**config.mk**
```make
export PLATFORM = ihp-sg13g2
export DESIGN_NAME = sub_serial
export DESIGN_NICKNAME = d
export VERILOG_FILES = /design/src/rtl/sub_serial.sv
export SDC_FILE = /design/constraint.sdc
export NUM_CORES = 1
export LEC_CHECK = 0
export BUFFER_PORTS_ARGS = -buffer_cell sg13g2_buf_4
export CAP_MARGIN = 25
export CORE_MARGIN = 20
export CORE_UTILIZATION = 31
export CTS_BUF_LIST = sg13g2_buf_2
export DETAILED_ROUTE_END_ITERATION = 12
export GPL_ROUTABILITY_DRIVEN = 0
export PLACE_DENSITY = 0.54
export SLEW_MARGIN = 40
export SYNTH_ARGS = -nofsm -noshare
export SYNTH_HDL_FRONTEND = slang
export SYNTH_SLANG_ARGS = --single-unit
export TNS_END_PERCENT = 100
```
**constraint.sdc**
```tcl
create_clock -name clk -period 0.85 [get_ports clk]
set_input_delay 0.085 -clock clk [delete_from_list [all_inputs] [get_ports clk]]
set_output_delay 0.085 -clock clk [all_outputs]
set_load 0.05 [all_outputs]
```
**src/rtl/sub_serial.sv**
```systemverilog
// sub_serial: bit-serial subtractor a - b (mod 2^WIDTH), LSB first, one bit per clock.
// Ports:
//   clk    - clock, rising edge
//   rst    - asynchronous active-high reset
//   en     - start request (level), sampled in IDLE and DONE only
//   a, b   - minuend / subtrahend, captured on the accepting edge
//   out    - difference register, valid while done=1
//   borrow - final borrow-out (a < b unsigned), valid while done=1
//   done   - high while the result is held
module sub_serial #(
    parameter int WIDTH = 8,
    parameter int CNT_W = 3
) (
    input  logic             clk,
    input  logic             rst,
    input  logic             en,
    input  logic [WIDTH-1:0] a,
    input  logic [WIDTH-1:0] b,
    output logic [WIDTH-1:0] out,
    output logic             borrow,
    output logic             done
);
    localparam logic [1:0] IDLE = 2'd0, SUB = 2'd1, DONE = 2'd2;
    localparam logic [CNT_W-1:0] LAST = CNT_W'(WIDTH - 1);

    logic [1:0]       state_q, state_d;
    logic [WIDTH-1:0] a_q, a_d, b_q, b_d, out_q, out_d;
    logic [CNT_W-1:0] count_q, count_d;
    logic             brw_q, brw_d;

    always_ff @(posedge clk or posedge rst) begin
        if (rst) begin
            state_q <= IDLE;
            a_q     <= '0;
            b_q     <= '0;
            out_q   <= '0;
            count_q <= '0;
            brw_q   <= 1'b0;
        end else begin
            state_q <= state_d;
            a_q     <= a_d;
            b_q     <= b_d;
            out_q   <= out_d;
            count_q <= count_d;
            brw_q   <= brw_d;
        end
    end

    // next-state; the unused encoding falls back to IDLE
    always_comb begin
        state_d = IDLE;
        case (state_q)
            IDLE:    state_d = en ? SUB : IDLE;
            SUB:     state_d = (count_q == LAST) ? DONE : SUB;
            DONE:    state_d = en ? DONE : IDLE;
            default: state_d = IDLE;
        endcase
    end

    always_comb begin
        a_d     = a_q;
        b_d     = b_q;
        out_d   = out_q;
        count_d = count_q;
        brw_d   = brw_q;
        if (state_q == IDLE && en) begin
            a_d     = a;
            b_d     = b;
            out_d   = '0;
            count_d = '0;
            brw_d   = 1'b0;
        end else if (state_q == SUB) begin
            // full subtractor on the current LSBs; result enters at the MSB and shifts down
            out_d   = {a_q[0] ^ b_q[0] ^ brw_q, out_q[WIDTH-1:1]};
            brw_d   = (~a_q[0] & b_q[0]) | (~(a_q[0] ^ b_q[0]) & brw_q);
            a_d     = a_q >> 1;
            b_d     = b_q >> 1;
            count_d = count_q + 1'b1;
        end
    end

    always_comb begin
        done   = (state_q == DONE);
        out    = out_q;
        borrow = brw_q;
    end
endmodule

```
# Yosys cells after proc, flatten, opt, wreduce, memory -nomap -nowiden
# Index checks and enable logic that the tools add are counted.
classes:
  add_sub_neg: 1
  eq_ne: 3
  muxes: 14
  n_bitwise: 7
  reduce_logical: 3
op_table:
  columns: ["operator", "count"]
  rows:
  - ["$mux W8", 6]
  - ["$mux W3", 2]
  - ["$pmux W2 S3", 1]
  - ["$mux W2", 2]
  - ["$add A3 B1 Y3 const B", 1]
  - ["$eq A3 B3 Y1 const B", 1]
  - ["$mux W1", 3]
  - ["$and A1 B1 Y1", 2]
  - ["$eq A2 B1 Y1 const B", 1]
  - ["$eq A2 B2 Y1 const B", 1]
  - ["$logic_not A2 Y1", 1]
  - ["$not A1 Y1", 2]
  - ["$reduce_bool A2 Y1", 1]
  - ["$xor A1 B1 Y1", 2]
  - ["$logic_and A1 B1 Y1", 1]
  - ["$or A1 B1 Y1", 1]
totals:
  register_bits: 30
  inputBits: 19
  word_cells: 34

# Depth between registers and ports, before layout
depth:
  ltp_word: 6
  depth_mapped: 7
  depth_no_buf: 4

# Worst setup path after synthesis
# No wires, ideal clock.
synth_path:
  path_kind: "register to output"
  from: "register state_q[0]"
  to: "output port done"
  arrival_ns: 0.713
  setup_slack_ns: 0.052
  path_stages_with_launch: 4
  path_cell_list: "dfrbpq_1 -> buf_4 -> buf_1 -> nor2_1"
synth_via:
  elab_chain_cells: 1
synth_lines:
  columns: ["element", "line", "text"]
  rows:
  - ["from (decl)", "26", "logic [1:0] state_q, state_d;"]
  - ["from (signal assigned)", "40", "state_q <= state_d;"]
  - ["$eq A2 B2 Y1", "83", "done = (state_q == DONE);"]
  - ["to (decl)", "21", "output logic done"]
# No other way between the ends.

# Worst setup path in the final report
layout_path:
  from: "register state_q[0]"
  to: "register b_q[4]"
layout_via:
  elab_chain_cells: 3
  word_cells_on_any_way: 5
  classes_between: "eq/ne (1); mux (1); reduce/logical (3)"
layout_lines:
  columns: ["element", "line", "text"]
  rows:
  - ["$logic_not A2 Y1", "66", "if (state_q == IDLE && en) begin"]
  - ["$logic_and A1 B1 Y1", "66", null]
  - ["$mux W8 or $reduce_bool A2 Y1 (tied branches)", null, null]
  - ["to (signal assigned)", "35", "b_q <= '0;"]
  - ["to (signal assigned)", "42", "b_q <= b_d;"]
  - ["to (decl)", "27", "logic [WIDTH-1:0] a_q, a_d, b_q, b_d, out_q, out_d;"]
# Parallel ways exist; a longest one is shown, timed or not.
# A chain may end at the register's enable or synchronous reset.

==> impl_metrics.tcl <==
set metrics [dict create \
    status "finished, final reports clean" \
    drcViolationCount 0 \
    core_area_um2 7850 \
    die_y_um 131 \
    htreeDepth 3 \
    antenna_found_initial 0 \
    tap_cells 0 \
    min_period_ps 822 \
    fp.dieArea_um2 17100 \
    vias 1163 \
    drt_iter0_drc 41 \
    portBuffers 28 \
    max_freq_ghz 1.22 \
    vdd_drop_max_v 0.00979 \
    maxSlewViolCount 0 \
    max_slew_margin_pct 93.1 \
    cts_buffers 9 \
    syn_area_per_cell_um2 17.4 \
    cts_max_path_buffers 2 \
    cts_tree "built" \
    clock_sinks 30 \
    setup_viol 0 \
    die_x_um 131 \
    maxCapViolCount 0 \
    drv_fanout 0 \
    start_util_pct 32.5 \
    fin_nets 217 \
    dp.cells 185 \
    power.leakage_nw 305 \
    r2r_slack_ps 30 \
    synthCells 146 \
    hold_class "primary input to flop" \
    cp.required_ps 960 \
    rsz0062_at_grt "yes" \
    layout_common_cells "30 x buf_4, 28 x dfrbpq_1, 26 x a22oi_1" \
    multi_input_area_um2 900 \
    final_core_util_pct 41.1 \
    drtAntennaViolNets 0 \
    total_power_mw 5.08 \
    drive_above_1_share_pct 32.8 \
    final_cells 198 \
    wl_um 4760 \
    globalRouteOverflowTotal 0 \
    clockRootBuffer "buf_2" \
    reg2reg_depth 5 \
    area_delta_synth_final_pct 26.4 \
    path_class "flop to flop" \
    critPathSlowestCell "dfrbpq_2" \
    firstDrtPassIters 4 \
    syn_area_um2 2550 \
    ios 29 \
    crit_fanout 8 \
    placed_area_um2 3020 \
    n_fill_cell 507 \
    clkSlewWorstSetupHoldPaths_ps 50 \
    grt_pass1_vias 1219 \
    whs_path_depth 3 \
    synth.yosys.seq_area_share_pct 57.7 \
    worstPathCellList "buf_4 -> buf_2 -> nor2b_1 -> a22oi_1 -> o21ai_1" \
    grt_pass1_wl_um 7550 \
    hold_violations 0 \
    ys_ff_latch 30 \
    rows 23 \
    regArea_um2 1470 \
    worst_pin_slew_ps 173 \
    crit_path_end_kind "flop" \
    avgRoutedWirePerCell_um 24.0 \
    power_density_nw_per_um2 1580 \
    slowest_delay_ps 210 \
    post-route-period-util_pct 96.7 \
    final_common_cell "buf_4" \
    grt_start_max_net_pins 9 \
    clk_latency_ps 240 \
    worst_ep_arrival_time_ps 930 \
    holdWs_ps 27.3 \
    antenna_cells 0 \
    startpoint_type "flop" \
    yosys_warnings 1 \
    synthDistinctLibCells 18 \
    viasPerCell 5.87 \
    dp_hpwl_um 3670 \
    track_usage_pct 4.09 \
    skew_ps 7.30 \
    design_area_um2 3220 \
    syn-num-nets 165 \
]
-- critical path, delay by kind of cell (launching register included) --
| kind | cells | cell delay [ps] |
|---|---|---|
| buffers and inverters | 2 | 220 |
| DFF | 1 | 210 |
| AOI/OAI and AO/OA | 2 | 190 |
| and+or+nand+nor | 1 | 80 |
-- path summary, 6_finish.rpt --
| kind | startpoint | to |
|---|---|---|
| setup / recovery | state_q[0] | b_q[4] |
| hold / removal | b[7] | b_q[7] |
| setup reg to reg | state_q[0] | b_q[4] |
| hold reg to reg | b_q[1] | b_q[1] |
| max in group asynchronous | rst | a_q[6] |
| min in group asynchronous | rst | state_q[0] |
-- sequential cells by signal (all words and copies together), names as in the netlist --
name     cells
a_q          8
b_q          8
out          8
count_q      3
state_q      2
borrow       1
-- Yosys cell counts --
library cell	number	share of area [%]
nand4_1	2	0.86
a21o_1	2	1.0
nand2b_1	2	0.71
buf_1	5	1.4
nand2_1	16	4.6
nor2b_2	1	0.50
xnor2_1	2	1.1
buf_4	4	2.3
a22oi_1	26	11
buf_2	2	0.71
dfrbpq_1	30	58
nor2b_1	17	6.1
inv_1	13	2.8
o21ai_1	18	6.4
nor2_1	3	0.86
buf_8	1	0.93
mux2_1	1	0.71
inv_2	1	0.29
-- what timing repair did --
item	4_1_cts	5_1_grt
setup buffers	0	1
pin swaps	0	7
hold buffers	1	0
hold endpoints to repair	1	0
gates resized for setup	3	20
setup endpoints to repair	9	29
-- kinds of logic after synthesis --
| kind of cell | count (synthesis) | share of synthesized area [%] |
|---|---|---|
| AO/OA/AOI/OAI | 46 | 18.5 |
| XOR/XNOR | 2 | 1.14 |
| flip-flops | 30 | 57.7 |
| buffers and inverters | 26 | 8.41 |
| AND/OR/NAND/NOR | 41 | 13.5 |
| multiplexers | 1 | 0.713 |
-- per-layer routing --
metal | wire (um) | vias to the layer above | share of wire (%) | GRT usage, %
Metal4 | 70 | 0 | 1.5 | 0
Metal2 | 2880 | 524 | 61 | 12.0
Metal5 | 0 | - | 0 | 0
Metal1 | - | 625 | - | -
Metal3 | 1800 | 14 | 38 | 5.31
-- stage by stage --
step	worst slack [ps]	TNS, ps
2_1_floorplan	38.8	0
3_3_place_gp	52.7	0
3_5_place_dp	-6.18	-6.18
4_1_cts	-13.3	-67.7
5_1_grt	-37.5	-50.3
6_report	28.5	0
-- final cells by class --
| type | count | share of cell area (%) |
|---|---|---|
| clock inverters | 2 | 0.338 |
| clock buffers | 9 | 2.54 |
| multi-input cells | 90 | 27.9 |
| repair buffers | 53 | 21.0 |
| flip-flops and latches | 30 | 45.7 |
| inverters | 14 | 2.42 |
-- report_power, final --
group | switching, mW | internal (mW) | total (mW)
registers | 0.263 | 2.66 | 2.93
clock network | 0.320 | 0.214 | 0.534
logic | 0.901 | 0.722 | 1.62
(Power assumes the default switching activity.)
